==> src/rtl/vedic_mult_pipe_if.sv <==
// Streaming handshake bundle for vedic_mult_pipe: operand pair in, product out,
// each side with its own valid/ready pair.
interface vedic_mult_pipe_if #(
  parameter int WIDTH = 8
);
  logic               in_valid;
  logic               in_ready;
  logic [WIDTH-1:0]   in_a;
  logic [WIDTH-1:0]   in_b;
  logic               in_signed;
  logic               out_valid;
  logic               out_ready;
  logic [2*WIDTH-1:0] out_product;

  modport slave (
    input  in_valid,
    input  in_a,
    input  in_b,
    input  in_signed,
    input  out_ready,
    output in_ready,
    output out_valid,
    output out_product
  );

  modport master (
    output in_valid,
    output in_a,
    output in_b,
    output in_signed,
    output out_ready,
    input  in_ready,
    input  out_valid,
    input  out_product
  );
endinterface

==> src/rtl/vedic_mult_pipe.sv <==
// Pipelined Urdhva-Tiryakbhyam multiplier: sign-magnitude front end, 2x2 vedic
// cells, one register level per recursive recombination, then sign restore.
module vedic_mult_pipe #(
  parameter int WIDTH = 8
) (
  input  logic             clk,
  input  logic             rst_n,
  vedic_mult_pipe_if.slave bus
);

  localparam int unsigned LG      = $clog2(WIDTH);
  localparam int unsigned LATENCY = LG + 2;
  localparam int unsigned HALF    = WIDTH / 2;
  // All recombination levels packed back to back; level l holds
  // (WIDTH>>l)^2 products of 2^(l+1) bits each.
  localparam int unsigned LVW     = 2 * WIDTH * WIDTH - 2 * WIDTH;

  typedef logic [LVW-1:0]     lv_t;
  typedef logic [2*WIDTH-1:0] dbl_t;

  logic                adv;
  logic [WIDTH-1:0]    s0_a;
  logic [WIDTH-1:0]    s0_b;
  logic [LATENCY-2:0]  vld_q;
  logic [LATENCY-2:0]  neg_q;
  lv_t                 lv_q;
  lv_t                 lv_d;
  dbl_t                p_final;
  logic                out_valid_q;
  dbl_t                out_product_q;

  function automatic int unsigned lv_off(input int unsigned l);
    return 2 * WIDTH * WIDTH - ((4 * WIDTH * WIDTH) >> l);
  endfunction

  function automatic logic [WIDTH-1:0] mag(input logic [WIDTH-1:0] x,
                                           input logic             sgn);
    return (sgn && x[WIDTH-1]) ? -x : x;
  endfunction

  // Exact 2x2 vedic cell: vertical, crosswise, vertical with the crosswise carry.
  function automatic logic [3:0] cell2(input logic [1:0] a, input logic [1:0] b);
    logic vh;
    logic c1;
    vh = a[1] & b[1];
    c1 = a[1] & b[0] & a[0] & b[1];
    return {vh & c1, vh ^ c1, (a[1] & b[0]) ^ (a[0] & b[1]), a[0] & b[0]};
  endfunction

  function automatic dbl_t quarter(input lv_t v, input int unsigned pos,
                                   input int unsigned w);
    return dbl_t'(v >> pos) & ((dbl_t'(1) << w) - dbl_t'(1));
  endfunction

  // Product (i,j) of level l from the four level l-1 products it spans.
  function automatic dbl_t merge(input lv_t v, input int unsigned l,
                                 input int unsigned i, input int unsigned j);
    int unsigned qw;
    int unsigned pd;
    int unsigned base;
    dbl_t hh;
    dbl_t hl;
    dbl_t lh;
    dbl_t ll;
    qw   = 1 << l;
    pd   = WIDTH >> (l - 1);
    base = lv_off(l - 1);
    hh   = quarter(v, base + ((2*i + 1) * pd + 2*j + 1) * qw, qw);
    hl   = quarter(v, base + ((2*i + 1) * pd + 2*j) * qw, qw);
    lh   = quarter(v, base + ((2*i) * pd + 2*j + 1) * qw, qw);
    ll   = quarter(v, base + ((2*i) * pd + 2*j) * qw, qw);
    return (hh << qw) + ((hl + lh) << (qw / 2)) + ll;
  endfunction

  assign adv             = !out_valid_q || bus.out_ready;
  assign bus.in_ready    = adv;
  assign bus.out_valid   = out_valid_q;
  assign bus.out_product = out_product_q;

  always_comb begin
    lv_d = '0;
    for (int unsigned i = 0; i < HALF; i++) begin
      for (int unsigned j = 0; j < HALF; j++) begin
        lv_d = lv_d | (lv_t'(cell2(s0_a[2*i +: 2], s0_b[2*j +: 2])) << (4 * (i * HALF + j)));
      end
    end
    for (int unsigned l = 2; l <= LG; l++) begin
      for (int unsigned i = 0; i < (WIDTH >> l); i++) begin
        for (int unsigned j = 0; j < (WIDTH >> l); j++) begin
          lv_d = lv_d | (lv_t'(merge(lv_q, l, i, j))
                         << (lv_off(l) + (i * (WIDTH >> l) + j) * (2 << l)));
        end
      end
    end
  end

  assign p_final = dbl_t'(lv_q >> lv_off(LG));

  always_ff @(posedge clk or negedge rst_n) begin
    if (!rst_n) begin
      s0_a          <= '0;
      s0_b          <= '0;
      vld_q         <= '0;
      neg_q         <= '0;
      lv_q          <= '0;
      out_valid_q   <= 1'b0;
      out_product_q <= '0;
    end else if (adv) begin
      vld_q <= {vld_q[LATENCY-3:0], bus.in_valid};
      neg_q <= {neg_q[LATENCY-3:0],
                bus.in_valid & bus.in_signed & (bus.in_a[WIDTH-1] ^ bus.in_b[WIDTH-1])};
      if (bus.in_valid) begin
        s0_a <= mag(bus.in_a, bus.in_signed);
        s0_b <= mag(bus.in_b, bus.in_signed);
      end
      lv_q          <= lv_d;
      out_valid_q   <= vld_q[LATENCY-2];
      out_product_q <= neg_q[LATENCY-2] ? -p_final : p_final;
    end
  end

endmodule

==> src/flat_wrapper.sv <==
// flat-port wrapper written by rule: the top's interface ports become plain ports
module vedic_mult_pipe_flat 
#(
  parameter int WIDTH = 8
)
  (clk, rst_n, bus_in_valid, bus_in_a, bus_in_b, bus_in_signed, bus_out_ready, bus_in_ready, bus_out_valid, bus_out_product);
  vedic_mult_pipe_if #(.WIDTH(WIDTH)) bus_i ();
  input  logic clk;
  input  logic rst_n;
  input wire logic [$bits(bus_i.in_valid)-1:0] bus_in_valid;
  input wire logic [$bits(bus_i.in_a)-1:0] bus_in_a;
  input wire logic [$bits(bus_i.in_b)-1:0] bus_in_b;
  input wire logic [$bits(bus_i.in_signed)-1:0] bus_in_signed;
  input wire logic [$bits(bus_i.out_ready)-1:0] bus_out_ready;
  output wire logic [$bits(bus_i.in_ready)-1:0] bus_in_ready;
  output wire logic [$bits(bus_i.out_valid)-1:0] bus_out_valid;
  output wire logic [$bits(bus_i.out_product)-1:0] bus_out_product;
  assign bus_i.in_valid = bus_in_valid;
  assign bus_i.in_a = bus_in_a;
  assign bus_i.in_b = bus_in_b;
  assign bus_i.in_signed = bus_in_signed;
  assign bus_i.out_ready = bus_out_ready;
  assign bus_in_ready = bus_i.in_ready;
  assign bus_out_valid = bus_i.out_valid;
  assign bus_out_product = bus_i.out_product;
  vedic_mult_pipe #(.WIDTH(WIDTH)) u_core (.clk(clk), .rst_n(rst_n), .bus(bus_i));
endmodule
==> config.mk <==
export PLATFORM = ihp-sg13g2
export DESIGN_NAME = vedic_mult_pipe_flat
export DESIGN_NICKNAME = d
export VERILOG_FILES = /design/src/rtl/vedic_mult_pipe_if.sv /design/src/rtl/vedic_mult_pipe.sv /design/src/flat_wrapper.sv
export SDC_FILE = /design/constraint.sdc
export NUM_CORES = 1
export LEC_CHECK = 0
export BUFFER_PORTS_ARGS = -buffer_cell sg13g2_buf_2
export CORE_MARGIN = 22
export CORE_UTILIZATION = 42
export CTS_BUF_LIST = sg13g2_buf_2 sg13g2_buf_4 sg13g2_buf_8
export CTS_CLUSTER_SIZE = 5
export DETAILED_ROUTE_END_ITERATION = 8
export PLACE_DENSITY_LB_ADDON = 0.12
export SLEW_MARGIN = 40
export SYNTH_ARGS = -nofsm -noshare
export SYNTH_HDL_FRONTEND = slang
export SYNTH_SLANG_ARGS = --single-unit
==> constraint.sdc <==
create_clock -name clk -period 5.5 [get_ports clk]
set_input_delay 1.1 -clock clk [delete_from_list [all_inputs] [get_ports clk]]
set_output_delay 1.1 -clock clk [all_outputs]
set_load 0.1 [all_outputs]
**Word level (Yosys, flattened, before mapping)**

Cells that the tools add are included.

- Bits in latches: 0
- Bits in read-only memories: 0
- Memory bits (writable): 0
- Memories kept: 0
- Flip-flop bits (word level): 153
- Bits of input ports: 21
- Logic and storage cells: 200

- Multiply operators: 0
- Reduce and logical (&&, ||, !) cells: 5
- Order comparisons: 0
- Shifts and indexed selects: 0
- Multiplexer cells: 3
- Add/subtract/negate cells: 18
- Bitwise operators: 167
- Eq/ne operators: 0
- Divide/modulo/power cells: 0

Operators by type and width:

| cell | number |
|---|---|
| AND 1 bit | 114 |
| bitwise OR 112 x 104 -> 112 bit | 1 |
| bitwise OR 112 bit | 1 |
| bitwise OR 112 x 12 -> 112 bit | 1 |
| bitwise OR 112 x 16 -> 112 bit | 1 |
| bitwise OR 112 x 20 -> 112 bit | 1 |
| bitwise OR 112 x 24 -> 112 bit | 1 |
| bitwise OR 112 x 28 -> 112 bit | 1 |
| bitwise OR 112 x 32 -> 112 bit | 1 |
| bitwise OR 112 x 36 -> 112 bit | 1 |
| bitwise OR 112 x 40 -> 112 bit | 1 |
| bitwise OR 112 x 44 -> 112 bit | 1 |
| bitwise OR 112 x 48 -> 112 bit | 1 |
| bitwise OR 112 x 52 -> 112 bit | 1 |
| bitwise OR 112 x 56 -> 112 bit | 1 |
| bitwise OR 112 x 60 -> 112 bit | 1 |
| bitwise OR 112 x 64 -> 112 bit | 1 |
| bitwise OR 112 x 80 -> 112 bit | 1 |
| bitwise OR 112 x 88 -> 112 bit | 1 |
| bitwise OR 112 x 96 -> 112 bit | 1 |
| adder 16 x 4 -> 16 bit | 4 |
| adder 8 x 16 -> 16 bit | 4 |
| XOR 1 bit | 33 |
| adder 4 x 4 -> 5 bit | 4 |
| 12 further kinds | 15 |

**Logic depth before layout (Yosys ltp)**

Gate-level depths: netlist (run 1).

- Depth after elaboration: 24
- Depth in mapped cells: 15
- Gate-level depth less buffers: 11

**Worst setup path after synthesis (run 1)**

OpenSTA, ideal clock, no wires.

- Kind: input port to output port
- Start: in bus_out_ready
- End: out bus_in_ready
- Stages: 5
- Arrival time: 1.849 ns
- Path slack: 2.551 ns
- Cell sequence: nor2b_1 -> buf_1 -> inv_4 -> buf_8 -> buf_1

- Word-level cells in the longest chain between the ends: 1

Ends and longest elaborated chain:

| element | RTL line | RTL |
|---|---|---|
| start, declared | flat_wrapper.sv:14 | `input wire logic [$bits(bus_i.out_ready)-1:0] bus_out_ready;` |
| logical OR 1 bit | vedic_mult_pipe.sv:75 | `assign adv = !out_valid_q \|\| bus.out_ready;` |
| end, declared | flat_wrapper.sv:15 | `output wire logic [$bits(bus_i.in_ready)-1:0] bus_in_ready;` |

No other way between the ends.

**Worst setup path in the final report (run 1)**

Ends and elaborated chain as after synthesis.

==> impl_metrics.ini, run 1 <==
[outcome]
outcome = finished, violations left
violations = fanout limit

[layout]
area_growth_pct = 7.771
multi_input_area_mm2 = 0.008167
drive_gt1_share_pct = 8.784
final-seq-area_mm2 = 0.007495
final_nets = 1200
final_area_mm2 = 0.01804
n_fill_cell = 2362
n_antenna_cell = 0

[logic_synthesis]
ys.flop_type = dfrbpq_1
synth.ff_latch_count = 153
synth.distinct_cells = 39
synth.most_common_cell = nand2_1
yosysWarnings = 1
yosys-top-cells-area = dfrbpq_1, o21ai_1, xnor2_1
synthCells = 1094
netlist_area_mm2 = 0.01674
synth.avg_cell_area_um2 = 15.30
seq_area_frac_synth_pct = 44.77
yosys.area.top_type = dfrbpq_1
synth_top_area_share_pct = 44.77
synth_fp_nets = 1115
synth_top_cells_by_count = nand2_1, o21ai_1, dfrbpq_1

[routing]
wl_per_cell_um = 24.75
vias = 7300
via_per_inst = 6.166
drc = 0
dr.first_iter.drc_count = 343
wirelength_um = 29300
drt_first_pass_iters = 4
postRouteAntennaNets = 0

[clock_network]
cts_inserted_buffers = 49
cts_tree = built
postCtsSetupRepairBufs = 0
clock_path_buffers = 3
clk_latency_ns = 0.31
path_clk_slew_ns = 0.02
cts_resized = 0
clkSinkCount = 153
cts_root_buf = buf_8
htree_levels = 5
cts_hold_buf = 0

[placed_design]
hpwl_um = 22380
post-place-ws_ns = 2.586
numPortBuffers = 38
place_area_mm2 = 0.01685
routabilityCongestion = 0.4950

[global_route]
grt_use_total_pct = 6.765
antenna_found_initial = 0
grt_max_degree = 17
first_global_vias = 7547
grt_pass1_wl_um = 47330
gr-total-overflow = 0

[sta]
tns_ns = 0
holdWs_ns = 0.2756
maxSlewViolCount = 0
layout_setup_ws_ns = 2.683
finalHoldViolations = 0
fmax_mhz = 355.0
skew_ns = 0.008153
slew_headroom_pct = 85.85
period_share_pct = 51.21
rsz0062_at_grt = false
period_needed_ns = 2.817
tightestPinTransition_ns = 0.3548
final-setup-viol-count = 0
drv_fanout = 1

[floorplanning]
fp.dieW_um = 243.7
die_h_um = 243.7
rows = 52
die-area_mm2 = 0.05937
core-area_mm2 = 0.03915
tap_cells = 0
initial_core_util_pct = 42.76
ios = 39

[setup_path]
worstSetupPathType = in2out
critPathMaxFanout = 8
crit_arrival_ns = 1.72
reg2reg_slack_ns = 3.17
reg2reg_to = u_core.lv_q[111]$_DFFE_PN0P_
crit_path_end = bus_in_ready
crit_start = bus_out_ready
critical_path_required_ns = 4.40
r2r_cells = 11
startpoint_type = primary input
critPathCaptureType = primary output
reg2reg_from = u_core.lv_q[73]$_DFFE_PN0P_

[pwr]
p_leak_nw = 1408
vdd.ir_drop.worst_uv = 3862
p_per_area_mw_per_mm2 = 313.1

[flow_run]
cap_violations = 0

[hold_path]
hold_class = reg2reg
==> worst min-delay path by stage <==
stage | cells after the start | startpoint | endpoint
6_report | 2 | u_core.bus.out_product[13]$_DFFE_PN0P_ | u_core.bus.out_product[13]$_DFFE_PN0P_
5_1_grt | 2 | u_core.lv_q[9]$_DFFE_PN0P_ | u_core.lv_q[9]$_DFFE_PN0P_
4_1_cts | 2 | u_core.bus.out_product[12]$_DFFE_PN0P_ | u_core.bus.out_product[12]$_DFFE_PN0P_
3_5_place_dp | 2 | u_core.bus.out_product[6]$_DFFE_PN0P_ | u_core.bus.out_product[6]$_DFFE_PN0P_
3_3_place_gp | 2 | u_core.bus.out_product[5]$_DFFE_PN0P_ | u_core.bus.out_product[5]$_DFFE_PN0P_
2_1_floorplan | 2 | u_core.lv_q[1]$_DFFE_PN0P_ | u_core.lv_q[1]$_DFFE_PN0P_
==> metrics by stage <==
stage,total power [mW],util [%],std cells
6_report,5.649,46.08,1184
3_3_place_gp,4.653,43.03,1128
3_5_place_dp,4.675,43.03,1128
5_1_grt,6.035,46.08,1184
2_1_floorplan,4.284,-,1094
4_1_cts,5.692,46.08,1184
==> metal layers <==
metal / up-vias / global-route usage [%] / wire [um]
Metal3: 36 / 11.26 / 13450
Metal4: 0 / 0 / 167
Metal2: 3303 / 16.33 / 15680
Metal5: - / 0 / 0
Metal1: 3961 / - / -
==> final cells by class <==
cell class	count	area share (%)
clock buffers	49	6.406
inverters	33	1.046
multi-input cells	814	45.26
repair buffers	128	5.531
clock inverters	7	0.2112
flip-flops and latches	153	41.54
==> layout by cell type (no fill, tap or decap), types with 15 or more instances in the layout <==
cell	count
a21oi_1	55
inv_1	37
o21ai_1	156
nand4_1	21
buf_2	38
a221oi_1	18
buf_1	90
nand2_1	182
nor2b_1	15
xor2_1	31
xnor2_1	96
or2_1	17
nor2_1	65
nor3_1	19
nand2b_1	24
buf_8	49
and2_1	15
mux2_1	22
a21o_1	17
nand3_1	22
dfrbpq_1	153
==> critical path: stages <==
cell and delay [ns]:
buf_2 0.06, nor2b_1 0.24, inv_4 0.10, buf_2 0.21
==> where the power goes <==
part           internal [mW]  switching (mW)  total (mW)
Combinational          0.903            1.25        2.15
Clock                  0.655           0.349        1.00
Sequential              2.18           0.310        2.49
==> registers in the layout, summed over array words and instances, names as in the netlist <==
signal and count:
u_core.bus.out_product 16, u_core.bus.out_valid 1, u_core.lv_q 112, u_core.neg_q 4, u_core.s0_a 8, u_core.s0_b 8
u_core.vld_q 4
==> cell families after synthesis <==
group | Yosys count | synth area share (%)
xor gates and xnor gates | 127 | 11.01
and+or+nand+nor | 403 | 19.94
muxes | 23 | 2.504
buffers and inverters | 127 | 6.449
AOI/OAI and AO/OA | 261 | 15.32
DFF | 153 | 44.77
Power figures use the tool's default switching activity.
==> inputs of run 2 (changes only) <==
- ABC_AREA: unset -> 1
- clock period: 5.5 -> 2.7 ns (I/O delays scaled with it)
==> impl_metrics.ini, run 2 <==
[outcome]
outcome = finished, violations left
violations = fanout limit

[layout]
layout_common_cells = dfrbpq_1, nand2_1, o21ai_1
n_antenna_cell = 0
mostFrequentLayoutCell = dfrbpq_1
top_register = u_core.lv_q
final_nets = 1137
final_cells = 1121
n_fill_cell = 2070
drive_gt1_share_pct = 10.35
area_growth_pct = 11.81
final-seq-area_mm2 = 0.007495
largest_register_ffs = 112
multi_input_area_mm2 = 0.006661
post-route-util_pct = 48.15

[pwr]
power_frac_comb_pct = 37.0
p_leak_nw = 1224
p_int_mw = 7.418
vdd.ir_drop.worst_uv = 15240
p_clk_share_pct = 18.6
p_total_mw = 10.98
p_per_area_mw_per_mm2 = 651.0
seqPwrFrac_pct = 44.4
swShare_pct = 32.43
p_switching_mw = 3.561

[logic_synthesis]
synth.ff_latch_count = 153
synth.avg_cell_area_um2 = 15.30
netlist_area_mm2 = 0.01508
synth_fp_nets = 1007
synth.most_common_cell = dfrbpq_1
yosysWarnings = 1
synthCells = 986
ys.flop_type = dfrbpq_1
seq_area_frac_synth_pct = 49.69
yosys-top-cells-area = dfrbpq_1, xnor2_1, nand2_1
synth.distinct_cells = 26
synth_top_area_share_pct = 49.69
synth_top_cells_by_count = dfrbpq_1, nand2_1, o21ai_1
yosys.area.top_type = dfrbpq_1

[clock_network]
cts_resized = 0
cts_root_buf = buf_8
cts_tree = built
htree_levels = 5
postCtsSetupRepairBufs = 0
clk_latency_ns = 0.31
cts_hold_buf = 0
clock_path_buffers = 3
path_clk_slew_ns = 0.03
cts_inserted_buffers = 49
clkSinkCount = 153

[floorplanning]
initial_core_util_pct = 43.06
rows = 49
die-area_mm2 = 0.05453
core-area_mm2 = 0.03503
fp.dieW_um = 233.5
ios = 39
die_h_um = 233.5
tap_cells = 0

[routing]
wl_metal4_um = 341
drc = 0
wirelength_um = 25310
dr.first_iter.drc_count = 224
metal2Wirelength_um = 12930
wl_per_cell_um = 22.58
postRouteAntennaNets = 0
drt_first_pass_iters = 4
vias = 6454
via_per_inst = 5.757
wl_metal3_um = 12010

[setup_path]
critPathCaptureType = register
crit_arrival_ns = 2.18
worstSetupPathType = reg2reg
critPathMaxFanout = 3
critical_path_required_ns = 2.88
startpoint_type = register

[sta]
drv_fanout = 1
slew_headroom_pct = 90.03
tightestPinTransition_ns = 0.2501
tns_ns = 0
rsz0062_at_grt = false
fmax_mhz = 499.2
period_needed_ns = 2.003
period_share_pct = 74.19
final-setup-viol-count = 0
skew_ns = 0.006019
finalHoldViolations = 0
maxSlewViolCount = 0

[placed_design]
placedCellCount = 1065
hpwl_um = 19290
numPortBuffers = 38
routabilityCongestion = 0.5066

[global_route]
gr-total-overflow = 0
metal2_usage_pct = 14.87
busiest_layer = Metal2
metal3_usage_pct = 11.05
metal4_usage_pct = 0
grt_max_degree = 17
grt_use_total_pct = 6.391
first_global_vias = 6755
grt_pass1_wl_um = 40870
antenna_found_initial = 0

[flow_run]
cap_violations = 0

[hold_path]
hold_class = reg2reg
[run 2: cell count changes after synthesis, sizes merged, moves of 9 or more]
cell,delta
inv,+61
xnor2,-21
nor2,+32
mux2,-20
nor3,-14
buf,-47
a21oi,+29
o21ai,-56
or2,-19
a221oi,-18
xor2,+9
nand2,-15
or3,-9
[run 2: kinds of logic (layout without fill, tap and decap cells)]
| group | after synthesis | count (layout) | share of synthesized area [%] |
|---|---|---|---|
| xor gates and xnor gates | 115 | 115 | 11.07 |
| muxes | 3 | 3 | 0.3608 |
| AOI/OAI and AO/OA | 205 | 205 | 12.74 |
| and+or+nand+nor | 369 | 369 | 19.99 |
| DFF | 153 | 153 | 49.69 |
| buffers and inverters | 141 | 276 | 6.158 |
[run 2: layer usage]
layer	share of wire (%)	vias to the layer above
Metal5	0.079	-
Metal4	1.3	3
Metal2	51	2849
Metal1	-	3557
Metal3	47	45
[run 2: critical path: stages (launching register included)]
cell      delay (ns)
dfrbpq_1        0.22
inv_2           0.08
nand3_1         0.11
nand2b_1        0.12
nor2_1          0.10
inv_1           0.05
nor2_1          0.11
nand3_1         0.13
nand2b_1        0.13
nor2_1          0.11
inv_2           0.05
nor3_1          0.12
nand2b_1        0.11
o21ai_1         0.15
a21oi_1         0.12
xnor2_1         0.12
a21oi_1         0.07
[run 2: worst paths after layout]
| path | start | end | slack (ns) | cells past startpoint |
|---|---|---|---|---|
| max | u_core.lv_q[96]$_DFFE_PN0P_ | u_core.bus.out_product[15]$_DFFE_PN0P_ | 0.70 | 16 |
| min | u_core.s0_b[0]$_DFFE_PN0P_ | u_core.s0_b[0]$_DFFE_PN0P_ | 0.28 | 2 |
| max reg2reg | u_core.lv_q[96]$_DFFE_PN0P_ | u_core.bus.out_product[15]$_DFFE_PN0P_ | 0.70 | 16 |
| min reg2reg | u_core.s0_b[0]$_DFFE_PN0P_ | u_core.s0_b[0]$_DFFE_PN0P_ | 0.28 | 2 |
| max in group asynchronous | rst_n | u_core.bus.out_product[11]$_DFFE_PN0P_ | 1.50 | 5 |
| min in group asynchronous | rst_n | u_core.lv_q[69]$_DFFE_PN0P_ | 0.59 | 2 |
[run 2: final cells by class]
cell class / count / share of cell area, %
multi-input combinational: 692 / 39.49
timing repair buffer: 126 / 5.927
sequential: 153 / 44.44
inverter: 94 / 3.066
clock buffer: 49 / 6.852
clock inverter: 7 / 0.2259
[run 2: through the flow]
stage	instance area, um^2	hold WS (ns)	worst slack, ns
3_3_place_gp	15670	0.2755	0.7188
3_5_place_dp	15670	0.2796	0.6984
2_1_floorplan	15080	0.2660	0.8192
5_1_grt	16870	0.2931	0.4448
6_report	16870	0.2819	0.6969
4_1_cts	16870	0.2868	0.6658
[run 2: power by group through the flow]
stage | sequential, mW | clock (mW) | combinational [mW]
2_1_floorplan | 5.18 | 0 | 2.97
3_3_place_gp | 4.90 | 0 | 4.06
3_5_place_dp | 4.91 | 0 | 4.10
4_1_cts | 4.89 | 2.07 | 4.11
5_1_grt | 4.97 | 2.17 | 4.58
6_report | 4.87 | 2.04 | 4.07
==> inputs of run 3 (changes only) <==
- clock period: 2.7 -> 1.61 ns (I/O delays scaled with it)
==> impl_metrics.ini, run 3 (synthesis results as in run 2) <==
[sta]
rsz0062_at_grt = true
finalHoldViolations = 0
slew_headroom_pct = 90.13
period_needed_ns = 1.887
tightestPinTransition_ns = 0.2476
fmax_mhz = 530.0
layout_setup_ws_ns = -0.2767
final-setup-viol-count = 10
skew_ns = 0.01258
maxSlewViolCount = 0
period_share_pct = 117.2
drv_fanout = 1

[pwr]
vdd.ir_drop.worst_uv = 24440
p_per_area_mw_per_mm2 = 1093
p_total_mw = 20.14
p_leak_nw = 1139

[outcome]
outcome = finished, violations left
violations = fanout limit, setup timing

[routing]
wl_metal3_um = 11760
dr.first_iter.drc_count = 205
wirelength_um = 26010
postRouteAntennaNets = 0
drt_first_pass_iters = 4
metal2Wirelength_um = 14040
highest_layer = Metal5
wl_per_cell_um = 20.04
drc = 0
via_per_inst = 5.357
wl_metal4_um = 194
vias = 6953

[setup_path]
cp_common_cell = buf_1
startpoint_type = register
crit_arrival_ns = 2.06
worstSetupPathType = reg2reg
cpPeakStageDelay_ns = 0.18
critical_path_required_ns = 1.78
critPathCaptureType = register
critPathMaxFanout = 2
path_cells = nand2_2 -> buf_1 -> buf_1 -> nand2b_2 -> nand3_1 -> a21oi_2 -> o21ai_1 -> buf_1 -> buf_1 -> buf_1 -> buf_1 -> buf_1 -> buf_1 -> buf_1 -> buf_1 -> buf_1 -> buf_1 -> buf_1 -> buf_1 -> nor2_1 -> nand3b_1 -> o21ai_1
worst-path-buf-inv = 14
crit_family = buffers and inverters
slowest_stage = dfrbpq_2

[layout]
final_nets = 1314
final_cells = 1298
n_antenna_cell = 0
largest_register_ffs = 112
mostFrequentLayoutCell = buf_1
area_growth_pct = 22.14
top_register = u_core.lv_q
post-route-util_pct = 52.60
drive_gt1_share_pct = 13.94
layout_common_cells = buf_1, dfrbpq_1, nand2_1

[clock_network]
clkSinkCount = 153
cts_hold_buf = 0
cts_root_buf = buf_8
clock_path_buffers = 3
path_clk_slew_ns = 0.02
cts_inserted_buffers = 49
htree_levels = 5
cts_tree = built
clk_latency_ns = 0.31

[floorplanning]
initial_core_util_pct = 43.06
core-area_mm2 = 0.03503
die-area_mm2 = 0.05453
rows = 49
tap_cells = 0
ios = 39
fp.dieW_um = 233.5
die_h_um = 233.5

[placed_design]
hpwl_um = 19520
numPortBuffers = 38
placedCellCount = 1195
routabilityCongestion = 0.5060

[flow_run]
cap_violations = 0

[global_route]
grt_pass1_wl_um = 42620
grt_use_total_pct = 6.582
gr-total-overflow = 0
antenna_found_initial = 0
first_global_vias = 7229
grt_max_degree = 17

[hold_path]
hold_class = in2reg
-- run 3: cell types whose count changed in the layout (fill, tap and decap cells not counted), moves of 5 or more --
cell      previous run  this run
buf_1               87       242
buf_2               38        56
dfrbpq_1           153       142
dfrbpq_2             0        11
a21oi_1             86        77
a21oi_2              0         9
nand2_1            144       135
nand2_2             23        32
nor2_1              97        92
nor2_2               1         6
-- run 3: cell type report --
| cell class | count | area (um^2) |
|---|---|---|
| fillers | 2022 | 16600 |
| multi-input cells | 692 | 6802 |
| clock inverters | 7 | 38.10 |
| flip-flops and latches | 153 | 7515 |
| clock buffers | 49 | 1156 |
| inverters | 94 | 518.9 |
| repair buffers | 303 | 2395 |
-- run 3: through the flow --
stage	hold slack [ns]	instance area, um^2	setup slack [ns]	TNS [ns]
after CTS	0.1811	18230	-0.2318	-0.9925
final	0.2049	18430	-0.2767	-1.140
after global placement	0.2755	16740	-0.1638	-0.6206
after global routing	0.1559	18430	-0.4869	-5.107
after detailed placement	0.2815	16740	-0.2238	-0.9734
after floorplan	0.2660	15100	-0.08350	-0.1368
-- run 3: worst reg2reg max path: cells and delay by family, from the launching register on --
kind                   cells  stage delay (ns)
buffers and inverters     14             0.96
AO/OA/AOI/OAI              3             0.26
flip-flops                 1             0.18
AND/OR/NAND/NOR            5             0.36
-- run 3: path summary, 6_finish.rpt --
kind	depth (start not counted)	end	from	slack (ns)
worst max-delay path	22	u_core.lv_q[103]$_DFFE_PN0P_	u_core.lv_q[80]$_DFFE_PN0P_	-0.28
worst max register to register	22	u_core.lv_q[103]$_DFFE_PN0P_	u_core.lv_q[80]$_DFFE_PN0P_	-0.28
min in group asynchronous	2	u_core.lv_q[70]$_DFFE_PN0P_	rst_n	0.40
max in group asynchronous	3	u_core.lv_q[43]$_DFFE_PN0P_	rst_n	0.80
worst min register to register	2	u_core.bus.out_valid$_DFFE_PN0P_	u_core.vld_q[3]$_DFFE_PN0P_	0.28
worst min-delay path	3	u_core.s0_b[7]$_DFFE_PN0P_	bus_in_b[7]	0.20
-- run 3: routing by layer --
layer	vias to the layer above	track usage (%)
Metal5	-	0
Metal4	2	0
Metal3	47	11.10
Metal2	2988	15.68
Metal1	3916	-
-- run 3: what timing repair did --
action,4_1_cts,5_1_grt
pin swaps,16,27
endpoints found under the setup margin,12,29
setup buffers,36,29
gates resized for setup,12,29
-- run 3: where the power goes --
part | switching [mW] | internal (mW)
Clock | 1.15 | 2.24
Combinational | 4.72 | 3.91
Sequential | 0.627 | 7.49
Total | 6.50 | 13.6
